**src/rtl/mem_loader_pkg.sv**
```systemverilog
// mem_loader_pkg: memory bus constants, loader state encoding and word sizing helper
package mem_loader_pkg;

    localparam int MEM_ADDR_W = 16;
    localparam int MEM_DATA_W = 64;

    localparam logic [1:0] MEM_FUNC_READ  = 2'd0;
    localparam logic [1:0] MEM_FUNC_WRITE = 2'd1;
    localparam logic [1:0] MEM_FUNC_INIT  = 2'd2;

    typedef enum logic [3:0] {
        S_IDLE,
        S_HDR0,
        S_HDR1,
        S_COLLECT,
        S_WRITE,
        S_WAIT_BUSY,
        S_WAIT_DONE,
        S_DONE,
        S_ERROR
    } loader_state_t;

    function automatic int bytes_per_word(input int w);
        return (w + 7) / 8;
    endfunction

endpackage

```
**src/rtl/mem_loader_byte_packer.sv**
```systemverilog
// mem_loader_byte_packer: gathers little-endian bytes into one memory word
module mem_loader_byte_packer
    import mem_loader_pkg::*;
#(
    parameter int DATA_W = MEM_DATA_W
) (
    input  logic              clk,
    input  logic              rst,
    input  logic              clear,
    input  logic              take,
    input  logic [7:0]        byte_data,
    output logic [DATA_W-1:0] word,
    output logic              word_valid
);

    localparam int NB = bytes_per_word(DATA_W);
    localparam int IW = NB > 1 ? $clog2(NB) : 1;

    logic [NB*8-1:0] buf_q;
    logic [IW-1:0]   idx;
    logic            last;

    assign last       = idx == IW'(NB - 1);
    assign word_valid = take & last;
    assign word       = buf_q[DATA_W-1:0];

    // place each accepted byte in its lane; the index wraps after the last lane
    always_ff @(posedge clk or negedge rst) begin
        if (!rst) begin
            buf_q <= '0;
            idx   <= '0;
        end else if (clear) begin
            buf_q <= '0;
            idx   <= '0;
        end else if (take) begin
            buf_q[{idx, 3'b000} +: 8] <= byte_data;
            idx                       <= last ? '0 : idx + IW'(1);
        end
    end

endmodule

```
**src/rtl/mem_loader.sv**
```systemverilog
// mem_loader: receives a framed byte image, writes it to memory, then hands off to traversal
module mem_loader
    import mem_loader_pkg::*;
#(
    parameter int ADDR_W    = MEM_ADDR_W,
    parameter int DATA_W    = MEM_DATA_W,
    parameter int BASE_ADDR = 1,
    parameter int MAX_WORDS = 1023
) (
    input  logic              clk,
    input  logic              rst,
    input  logic [7:0]        byte_data,
    input  logic              byte_valid,
    output logic              byte_ready,
    input  logic              mem_ready,
    output logic              mem_execute,
    output logic [1:0]        mem_func,
    output logic [ADDR_W-1:0] address,
    output logic [DATA_W-1:0] write_data,
    output logic              bus_select,
    output logic [ADDR_W-1:0] start_addr,
    output logic              traversal_execute,
    output logic              load_done,
    output logic              load_error
);

    localparam logic [15:0] MAX_N = 16'(MAX_WORDS);

    loader_state_t     state;
    logic [15:0]       count;
    logic [15:0]       word_cnt;
    logic [15:0]       next_cnt;
    logic [15:0]       hdr_n;
    logic              take;
    logic              pack_take;
    logic              pack_clear;
    logic              word_valid;
    logic [DATA_W-1:0] word;

    assign take       = byte_valid & byte_ready;
    assign pack_take  = take && state == S_COLLECT;
    assign pack_clear = take && state == S_HDR1;
    assign hdr_n      = {byte_data, count[7:0]};
    assign next_cnt   = word_cnt + 16'd1;

    mem_loader_byte_packer #(.DATA_W(DATA_W)) u_packer (
        .clk        (clk),
        .rst        (rst),
        .clear      (pack_clear),
        .take       (pack_take),
        .byte_data  (byte_data),
        .word       (word),
        .word_valid (word_valid)
    );

    // frame parsing, memory write handshake and hand-off, all outputs registered
    always_ff @(posedge clk or negedge rst) begin
        if (!rst) begin
            state             <= S_IDLE;
            count             <= '0;
            word_cnt          <= '0;
            byte_ready        <= 1'b0;
            mem_execute       <= 1'b0;
            mem_func          <= '0;
            address           <= '0;
            write_data        <= '0;
            bus_select        <= 1'b1;
            start_addr        <= ADDR_W'(BASE_ADDR);
            traversal_execute <= 1'b0;
            load_done         <= 1'b0;
            load_error        <= 1'b0;
        end else begin
            mem_execute <= 1'b0;
            case (state)
                S_IDLE: if (mem_ready) begin
                    state      <= S_HDR0;
                    byte_ready <= 1'b1;
                end
                S_HDR0: if (take) begin
                    count[7:0] <= byte_data;
                    state      <= S_HDR1;
                end
                S_HDR1: if (take) begin
                    count[15:8] <= byte_data;
                    word_cnt    <= '0;
                    if (hdr_n == 16'd0) begin
                        state             <= S_DONE;
                        byte_ready        <= 1'b0;
                        bus_select        <= 1'b0;
                        load_done         <= 1'b1;
                        traversal_execute <= 1'b1;
                    end else if (hdr_n > MAX_N) begin
                        state      <= S_ERROR;
                        byte_ready <= 1'b0;
                        load_error <= 1'b1;
                    end else begin
                        state <= S_COLLECT;
                    end
                end
                S_COLLECT: if (word_valid) begin
                    state      <= S_WRITE;
                    byte_ready <= 1'b0;
                end
                S_WRITE: if (mem_ready) begin
                    mem_execute <= 1'b1;
                    mem_func    <= MEM_FUNC_WRITE;
                    address     <= ADDR_W'(BASE_ADDR) + ADDR_W'(word_cnt);
                    write_data  <= word;
                    state       <= S_WAIT_BUSY;
                end
                S_WAIT_BUSY: if (!mem_ready) state <= S_WAIT_DONE;
                S_WAIT_DONE: if (mem_ready) begin
                    word_cnt <= next_cnt;
                    if (next_cnt == count) begin
                        state             <= S_DONE;
                        bus_select        <= 1'b0;
                        load_done         <= 1'b1;
                        traversal_execute <= 1'b1;
                    end else begin
                        state      <= S_COLLECT;
                        byte_ready <= 1'b1;
                    end
                end
                default: ;
            endcase
        end
    end

endmodule

```
**config.mk**
```make
export PLATFORM = ihp-sg13g2
export DESIGN_NAME = mem_loader
export DESIGN_NICKNAME = d
export VERILOG_FILES = /design/src/rtl/mem_loader_pkg.sv /design/src/rtl/mem_loader_byte_packer.sv /design/src/rtl/mem_loader.sv
export SDC_FILE = /design/constraint.sdc
export NUM_CORES = 1
export LEC_CHECK = 0
export BUFFER_PORTS_ARGS = -buffer_cell sg13g2_buf_2
export CAP_MARGIN = 10
export CORE_ASPECT_RATIO = 0.6
export CORE_MARGIN = 25
export CORE_UTILIZATION = 52
export CTS_CLUSTER_DIAMETER = 40
export DETAILED_ROUTE_END_ITERATION = 10
export GPL_ROUTABILITY_DRIVEN = 0
export PLACE_DENSITY = 0.84
export SETUP_SLACK_MARGIN = 0.3
export SLEW_MARGIN = 10
export SYNTH_ARGS = -nofsm -noshare
export SYNTH_HDL_FRONTEND = slang
export SYNTH_SLANG_ARGS = --single-unit
```
**constraint.sdc**
```tcl
create_clock -name clk -period 1.55 [get_ports clk]
set_input_delay 0.0775 -clock clk [delete_from_list [all_inputs] [get_ports clk]]
set_output_delay 0.0775 -clock clk [all_outputs]
set_load 0.01 [all_outputs]
```
==> impl_metrics.toml, run 1 <==
[outcome]
status = "finished, violations left"
violations = "fanout limit, setup timing"

[power]
p_per_area_mw_per_mm2 = 868.0
p_comb_share_pct = 19.2
p_leak_nw = 803.4
ir_worst_vdd_uv = 12920
p_total_w = 0.01714
pwr-share-clk_pct = 26.9
p_int_w = 0.01326
pwr-share-seq_pct = 53.8
p_switching_w = 0.003877
power_switching_share_pct = 22.62

[global_routing]
grt_pass1_vias = 7110
grt_usage_pct = 8.498
overflow = 0
grt_max_degree = 17
antenna_found_initial = 0
grt_pass1_wl_mm = 50.47

[job]
cap_violations = 0

[die]
core_sq_mm = 0.02991
dieArea_sq_mm = 0.05149
rows = 35
die_w_um = 276.7
io_pins = 116
start_util_pct = 53.63
num_tap_cells = 0
die-height_um = 186.1

[final_layout]
antenna_cells = 0
nets = 1114
drive_above_1_share_pct = 24.91
area_growth_pct = 23.06
final_cell_mix = "dfrbpq_1 (176), buf_2 (124), buf_1 (121)"
final_cell_area_sq_mm = 0.01974
final-instance-count-excl-fill = 1104
layout_commonest_cell = "dfrbpq_1"

[hold_path]
min_path_type = "in -> async"

[routing]
metal2_length_mm = 16.84
drcViolationCount = 0
wl_mm = 34.83
drt_iter0_drc = 470
firstDrtPassIters = 5
via_count = 7166
viasPerCell = 6.491
topRoutingLayerUsed = "Metal5"
post_drt_wl_per_cell_um = 31.55
antenna_left = 0
wl_metal3_mm = 16.51
wl_metal4_mm = 1.469

[clocking]
h-tree-depth = 5
clock_tree.root_cell = "buf_8"
clk_pin_slew_worst_paths_ns = 0.03
cts_made_buffers = 49
cts_max_path_buffers = 3
cts.sinks = 189
clk_latency_ns = 0.37
tritoncts = "built"

[timing]
layout_min_cycle_time_ns = 1.591
max_freq_mhz = 628.6
slew_headroom_pct = 86.73
setup_violations = 2
rsz0062_at_grt = "yes"
setup_ws_ns = -0.04094
maxSlewViolCount = 0
drv_fanout = 1
post-route-period-util_pct = 102.6
hold_viol = 0
worst_clock_skew_ns = 0.008776
tightest_slew_ns = 0.3326

[placement]
port_buffers = 98
placed_cells = 995
hpwl_mm = 24.77
placed_area_sq_mm = 0.01718

[yosys]
yosys_warnings = 1
postSynthCellCount = 834
yosysUniqueCellTypes = 39
seq_area_frac_synth_pct = 57.73
syn_area_per_cell_sq_um = 19.23
synth-seq-cells = 189
netlist_area_sq_mm = 0.01604
ys.flop_type = "dfrbpq_1"

[critical_path]
rr_startpoint = "word_cnt[4]"
worstPathMaxFanout = 4
cpMaxStageDelayCell = "or4_1"
cpPeakStageDelay_ns = 0.24
r2r_setup_slack_ns = -0.04
worstSetupPathType = "reg -> reg"
worst_setup_path_start_kind = "flip-flop"
r2r_cells = 9
critical_path_arrival_ns = 1.85
r2r-end = "state[2]"
worst_setup_path_end_kind = "flip-flop"
crit_path_cell_trace = "nand4_1, buf_4, buf_8, o21ai_1, nand3b_1, mux2_2, or4_1, nor4_2, a21o_1"
cp.required_ns = 1.80
==> per-layer routing <==
layer	up-vias	track usage (%)
Metal1	3491	-
Metal2	3407	19.68
Metal3	266	14.78
Metal4	2	0.06838
Metal5	-	0
==> layout make-up <==
type                    instances  area, sq um
flip-flops and latches        189         9282
inverters                      70        386.5
multi-input cells             489         5628
repair buffers                286         2792
tie cells                      17        123.4
fillers                      1311        10170
clock inverters                 3        16.33
clock buffers                  50         1511
==> per-stage QoR <==
stage | util, % | setup slack (ns) | setup TNS (ns) | hold slack (ns)
after CTS | 64.50 | 0.04025 | 0 | 0.05864
final | 66.00 | -0.04094 | -0.04535 | 0.08592
after detailed placement | 57.43 | -0.1236 | -0.4260 | 0.2735
after global routing | 66.00 | -0.09273 | -0.2162 | 0.07608
after floorplan | - | 0.04899 | 0 | 0.1745
after global placement | 57.43 | 0.01043 | 0 | 0.2749
==> registers in the layout, summed over array words and instances (netlist names) <==
name,cells
u_packer.word,64
write_data,64
address,16
count,16
word_cnt,16
state,4
u_packer.idx,3
bus_select,1
byte_ready,1
load_done,1
load_error,1
mem_execute,1
mem_func,1
==> repair_timing <==
item,4_1_cts,5_1_grt
hold buffers,8,0
pin swaps,17,28
resized for setup,49,57
setup buffers,22,26
endpoints found under the setup margin,154,129
hold endpoints to repair,19,0
==> synth_stat cells, drive strengths merged (2+ instances only) <==
library cell,n,area (sq um)
nand3,19,172.4
or2,8,74.39
a22oi,58,629.2
dfrbpq,189,9259
xnor2,15,217.7
inv,70,382.8
and4,6,88.91
or3,3,38.10
a221oi,4,58.06
mux2,87,1582
nand3b,2,25.40
o21ai,59,535.2
nand2b,10,90.72
a21oi,30,272.2
nor2b,11,99.79
nand2,76,551.6
buf,84,901.8
nand4,7,76.20
and2,3,27.22
xor2,9,130.6
nor3,20,217.7
nor4,10,141.5
and3,2,25.40
a21o,9,114.3
nor2,40,297.6
==> kinds of logic (layout without fill, tap and decap cells) <==
| family | after synthesis | in the layout | share of synthesized area [%] |
|---|---|---|---|
| other | 2 | 17 | 0.09050 |
| AOI/OAI and AO/OA | 160 | 160 | 10.03 |
| DFF | 189 | 189 | 57.73 |
| muxes | 87 | 87 | 9.864 |
| and+or+nand+nor | 218 | 218 | 12.10 |
| xor gates and xnor gates | 24 | 24 | 2.172 |
| buffers and inverters | 154 | 409 | 8.009 |
==> worst max-delay path: cells and delay by family, from the launching register on <==
family,cells,cell delay [ns]
simple gates,4,0.68
compound gates,2,0.23
buf+inv,2,0.21
flops,1,0.20
mux,1,0.16
==> power groups by stage <==
stage | clock network, W | logic [W] | registers, W
6_report | 0.00461 | 0.00330 | 0.00923
5_1_grt | 0.00483 | 0.00359 | 0.00934
4_1_cts | 0.00461 | 0.00307 | 0.00919
3_5_place_dp | 0 | 0.00296 | 0.00923
3_3_place_gp | 0 | 0.00287 | 0.00921
2_1_floorplan | 0 | 0.00184 | 0.00913
==> how the worst max path moves through the flow <==
| stage | from | end | slack, ns | depth (start not counted) |
|---|---|---|---|---|
| after global routing | word_cnt[4] | state[2] | -0.09 | 9 |
| after global placement | word_cnt[1] | state[2] | 0.01 | 7 |
| final | word_cnt[4] | state[2] | -0.04 | 9 |
| after CTS | word_cnt[0] | state[2] | 0.04 | 7 |
| after detailed placement | word_cnt[1] | state[2] | -0.12 | 8 |
| after floorplan | word_cnt[6] | state[2] | 0.05 | 9 |
No activity file was read; power rests on OpenSTA's default activity.
==> run 2: changes to the inputs <==
CORE_UTILIZATION = 60   (was 52)
PLACE_DENSITY = 0.91   (was 0.84)
clock period = 1.9 ns   (was 1.55 ns; I/O delays follow)
==> run 2 against run 1 <==
Compared with the run above:
- the flow finishes with violations (fanout limit)
- utilization up 6.5 points
- routed wire length up 4.1%
- clock skew down 0.0015 ns
- via count up 2.5%
- combinational power down 23%
- non-clock buffer count down 39
- clock-buffer cell count down 1
- critical path type unchanged
- largest power group unchanged
- highest routed layer unchanged
==> impl_metrics.toml, run 2 (synthesized netlist as in run 1, its figures left out) <==
[critical_path]
cpPeakStageDelay_ns = 0.29
worst_setup_path_start_kind = "flip-flop"
endpoint = "state[2]"
rr_startpoint = "word_cnt[2]"
critical_path_arrival_ns = 2.07
crit_path_cell_trace = "nand3_1, nor2_2, and4_2, mux2_1, or4_1, nor4_2, a21o_1"
r2r-end = "state[2]"
r2r_setup_slack_ns = 0.08
worstSetupPathType = "reg -> reg"
cp.required_ns = 2.15
cp-startpoint = "word_cnt[2]"
cp_num_cells = 7
worst_setup_path_end_kind = "flip-flop"
cp_top_family = "simple AND/OR/NAND/NOR gates"
cpMaxStageDelayCell = "nand3_1"
worstPathMaxFanout = 5
r2r_cells = 7
crit_buf_inv = 0

[final_layout]
layout_commonest_cell = "dfrbpq_1"
nets = 1075
final_cell_mix = "dfrbpq_1 (185), buf_1 (122), buf_2 (106)"
post-route-util_pct = 72.51
area_growth_pct = 18.54
n_fill_cell = 1003
multi_input_area_sq_mm = 0.005528
drive_above_1_share_pct = 18.52
antenna_cells = 0
seqCellArea_sq_mm = 0.009266

[clocking]
cts_max_path_buffers = 3
h-tree-depth = 5
clk_pin_slew_worst_paths_ns = 0.03
clock_tree.root_cell = "buf_8"
cts.sinks = 189
tritoncts = "built"
cts_made_buffers = 49
clk_latency_ns = 0.37

[die]
dieArea_sq_mm = 0.04612
io_pins = 116
start_util_pct = 61.17
core_sq_mm = 0.02623
num_tap_cells = 0
die_w_um = 261.1
die-height_um = 176.7
rows = 33

[routing]
viasPerCell = 6.905
via_count = 7347
drcViolationCount = 0
post_drt_wl_per_cell_um = 34.08
wl_metal3_mm = 15.90
firstDrtPassIters = 5
antenna_left = 0
drt_iter0_drc = 604
metal2_length_mm = 17.07
wl_metal4_mm = 3.060
wl_mm = 36.27

[outcome]
violations = "fanout limit"
status = "finished, violations left"

[job]
cap_violations = 0

[timing]
hold_viol = 0
slew_headroom_pct = 81.96
holdWs_ns = 0.1345
post-route-period-util_pct = 95.72
final.setup.tns_ns = 0
setup_violations = 0
tightest_slew_ns = 0.4523
max_freq_mhz = 549.8
setup_ws_ns = 0.08126
worst_clock_skew_ns = 0.007245
maxSlewViolCount = 0
layout_min_cycle_time_ns = 1.819
rsz0062_at_grt = "yes"
drv_fanout = 1

[global_routing]
grt.busiest_layer = "Metal2"
overflow = 0
grt_pass1_wl_mm = 52.03
antenna_found_initial = 0
use_metal4_pct = 0.2756
grt_pass1_vias = 7026
grt_util_metal3_pct = 15.76
grt_usage_pct = 9.787
grt_max_degree = 17
grt_util_metal2_pct = 23.99

[power]
ir_worst_vdd_uv = 6618
p_leak_nw = 616.0
p_per_area_mw_per_mm2 = 727.2
p_total_w = 0.01383

[placement]
dp_slack_ns = 0.1124
port_buffers = 98
hpwl_mm = 24.81

[hold_path]
min_path_type = "in -> reg"
[run 2: cell types whose count changed in the layout (fill, tap and decap cells not counted), moves of 5 or more]
cell and delta:
buf_2 -18, nand2_1 +16, nand2_2 -16, buf_8 -13, buf_4 -11, dfrbpq_1 +9, dfrbpq_2 -9, a21oi_1 +5
a21oi_2 -5
[run 2: timing repair]
action,CTS,global route
hold endpoints to repair,18,0
setup buffers,17,20
cloned,0,0
pin swaps,12,13
endpoints found under the setup margin,15,56
gates resized for setup,10,15
hold buffers,9,0
[run 2: how the worst min path moves through the flow]
stage / to / depth (start not counted) / start
5_1_grt: u_packer.word[43] / 5 / byte_valid
6_report: u_packer.word[43] / 5 / byte_valid
4_1_cts: state[0] / 6 / mem_ready
3_3_place_gp: mem_func[0] / 1 / mem_func[0]
3_5_place_dp: load_error / 1 / load_error
2_1_floorplan: address[0] / 0 / rst
[run 2: report_power, final]
part           internal (W)  switching, W  total (W)
Clock               0.00250       0.00124    0.00375
Sequential          0.00697      0.000567    0.00754
Combinational       0.00116       0.00138    0.00254
[run 2: area by class of cell]
cell class / instances / share of cell area [%]
Clock inverter: 3 / 0.08588
Inverter: 70 / 2.013
Multi-Input combinational cell: 489 / 29.07
Tie cell: 17 / 0.6489
Clock buffer: 49 / 7.910
Timing Repair Buffer: 247 / 11.54
Sequential cell: 189 / 48.73
[run 2: worst register-to-register path, stage by stage, from the launching register on]
cell and delay, ns:
dfrbpq_2 0.19, nand3_1 0.29, nor2_2 0.19, and4_2 0.22, mux2_1 0.18, or4_1 0.28
nor4_2 0.21, a21o_1 0.15
[run 2: stage by stage]
step	instance area [sq um]	instances
after global routing	19010	1064
final	19010	1064
after global placement	16900	966
after floorplan	16150	849
after detailed placement	16900	966
after CTS	18740	1044
[run 2: per-layer routing]
layer | vias to the layer above | share of wire [%]
Metal2 | 3430 | 47
Metal3 | 475 | 44
Metal1 | 3413 | -
Metal4 | 29 | 8.4
Metal5 | - | 0.65
==> run 3: changes to the inputs <==
CORE_UTILIZATION = 55   (was 60)
PLACE_DENSITY = 0.85   (was 0.91)
==> run 3 against run 2 <==
Compared with the run above:
- the flow still finishes with violations (fanout limit)
- first-iteration DRC count down 35%
- non-clock buffer count down 8
- utilization decreased by 5.3 points
- clock power about the same
- critical path type unchanged
- fmax rose by 8.7%
- highest routed layer unchanged
==> impl_metrics.toml, run 3 (synthesized netlist as in run 1, its figures left out) <==
[outcome]
status = "finished, violations left"
violations = "fanout limit"

[routing]
via_count = 6892
antenna_left = 0
wl_metal4_mm = 1.209
wl_mm = 33.55
post_drt_wl_per_cell_um = 31.77
metal2_length_mm = 16.28
viasPerCell = 6.527
drt_iter0_drc = 392
firstDrtPassIters = 5
wl_metal3_mm = 15.99
drcViolationCount = 0

[placement]
hpwl_mm = 24.32
dp_slack_ns = 0.06613
port_buffers = 98

[final_layout]
final_cell_mix = "dfrbpq_1 (186), buf_2 (116), buf_1 (103)"
n_fill_cell = 1236
nets = 1067
drive_above_1_share_pct = 19.32
antenna_cells = 0
area_growth_pct = 18.36
layout_commonest_cell = "dfrbpq_1"

[die]
start_util_pct = 56.77
core_sq_mm = 0.02825
die_w_um = 270.5
rows = 34
io_pins = 116
num_tap_cells = 0
die-height_um = 182.3
dieArea_sq_mm = 0.04930

[timing]
rsz0062_at_grt = "yes"
layout_min_cycle_time_ns = 1.674
post-route-period-util_pct = 88.08
final.setup.tns_ns = 0
tightest_slew_ns = 0.5176
max_freq_mhz = 597.5
setup_ws_ns = 0.2265
drv_fanout = 1
setup_violations = 0
slew_headroom_pct = 79.36
maxSlewViolCount = 0
hold_viol = 0
worst_clock_skew_ns = 0.005514

[critical_path]
worstPathMaxFanout = 5
worstSetupPathType = "reg -> reg"
worst_setup_path_end_kind = "flip-flop"
critical_path_arrival_ns = 1.93
cp.required_ns = 2.15
worst_setup_path_start_kind = "flip-flop"

[global_routing]
overflow = 0
grt_pass1_vias = 7017
grt_pass1_wl_mm = 50.35
antenna_found_initial = 0
grt_max_degree = 17
grt_usage_pct = 8.752

[power]
power_switching_share_pct = 22.44
pwr-share-clk_pct = 27.3
ir_worst_vdd_uv = 13860
p_per_area_mw_per_mm2 = 722.7
p_int_w = 0.01064
pwr-share-seq_pct = 54.7
p_switching_w = 0.003079
p_comb_share_pct = 18.0
p_leak_nw = 730.3

[clocking]
h-tree-depth = 5
cts_made_buffers = 49
clock_tree.root_cell = "buf_8"
tritoncts = "built"
cts_max_path_buffers = 3
clk_latency_ns = 0.37
cts.sinks = 189
clk_pin_slew_worst_paths_ns = 0.03

[job]
cap_violations = 0

[hold_path]
min_path_type = "in -> reg"
run 3: cell count changes in the layout (fill, tap and decap cells not counted):
cell / before / now
nor3_1: 13 / 12
and4_1: 2 / 4
buf_8: 39 / 40
dfrbpq_2: 4 / 3
nor2_1: 33 / 34
nor3_2: 7 / 8
nand2_1: 74 / 75
dfrbpq_1: 185 / 186
and4_2: 4 / 2
buf_2: 106 / 116
buf_1: 122 / 103
nor2_2: 7 / 6
nand2_2: 2 / 1
run 3: metal layers:
layer	global-route usage, %	share of wire (%)	vias up
Metal4	0.1223	3.6	12
Metal3	15.31	48	249
Metal1	-	-	3412
Metal5	0	0.20	-
Metal2	20.02	49	3219
run 3: worst max-delay path, stage by stage, from the launching register on:
cell and delay [ns]:
dfrbpq_2 0.19, nand3_1 0.09, buf_1 0.09, buf_2 0.08, nor4_2 0.05, buf_2 0.09, buf_2 0.08, buf_8 0.08
nor4_1 0.20, nor3_2 0.09, or4_1 0.21, nor4_2 0.17, a21o_1 0.14
run 3: path summary, 6_finish.rpt:
kind	depth (start not counted)	slack, ns	to	from
max	12	0.23	state[2]	word_cnt[1]
min	3	0.07	count[7]	byte_valid
max reg2reg	12	0.23	state[2]	word_cnt[1]
min reg2reg	2	0.28	address[0]	address[0]
max in group asynchronous	5	0.86	write_data[39]	rst
min in group asynchronous	2	0.35	count[15]	rst
run 3: stage by stage:
step                cells  power [W]  hold slack (ns)  instance area, sq um  util (%)
finish               1056    0.01372          0.06583                 18990     67.20
global route         1056    0.01423          0.06024                 18990     67.20
CTS                  1043    0.01369          0.04758                 18750     66.37
detailed placement    962   0.009922           0.2756                 16900     59.82
global placement      962   0.009826           0.2715                 16900     59.82
floorplan             849   0.008936           0.1920                 16150         -
run 3: area by class of cell:
type | instances | area [sq um] | share of cell area [%]
clock buffers | 49 | 1504 | 7.922
clock inverters | 3 | 16.33 | 0.08601
inverters | 70 | 382.8 | 2.016
multi-input cells | 489 | 5525 | 29.10
flip-flops and latches | 189 | 9264 | 48.80
tie cells | 17 | 123.4 | 0.6498
repair buffers | 239 | 2170 | 11.43
run 3: timing repair:
item	CTS	global route
gates resized for setup	6	17
setup endpoints to repair	4	63
endpoints found under the hold margin	22	0
hold buffers	9	0
pin swaps	10	17
cloned	0	0
setup buffers	20	13
run 3: power by group through the flow:
stage                     combinational, W  clock (W)  sequential [W]
final                              0.00247    0.00374         0.00751
after floorplan                    0.00149          0         0.00744
after CTS                          0.00245    0.00375         0.00750
after global placement             0.00232          0         0.00750
after global routing               0.00272    0.00391         0.00760
after detailed placement           0.00238          0         0.00754
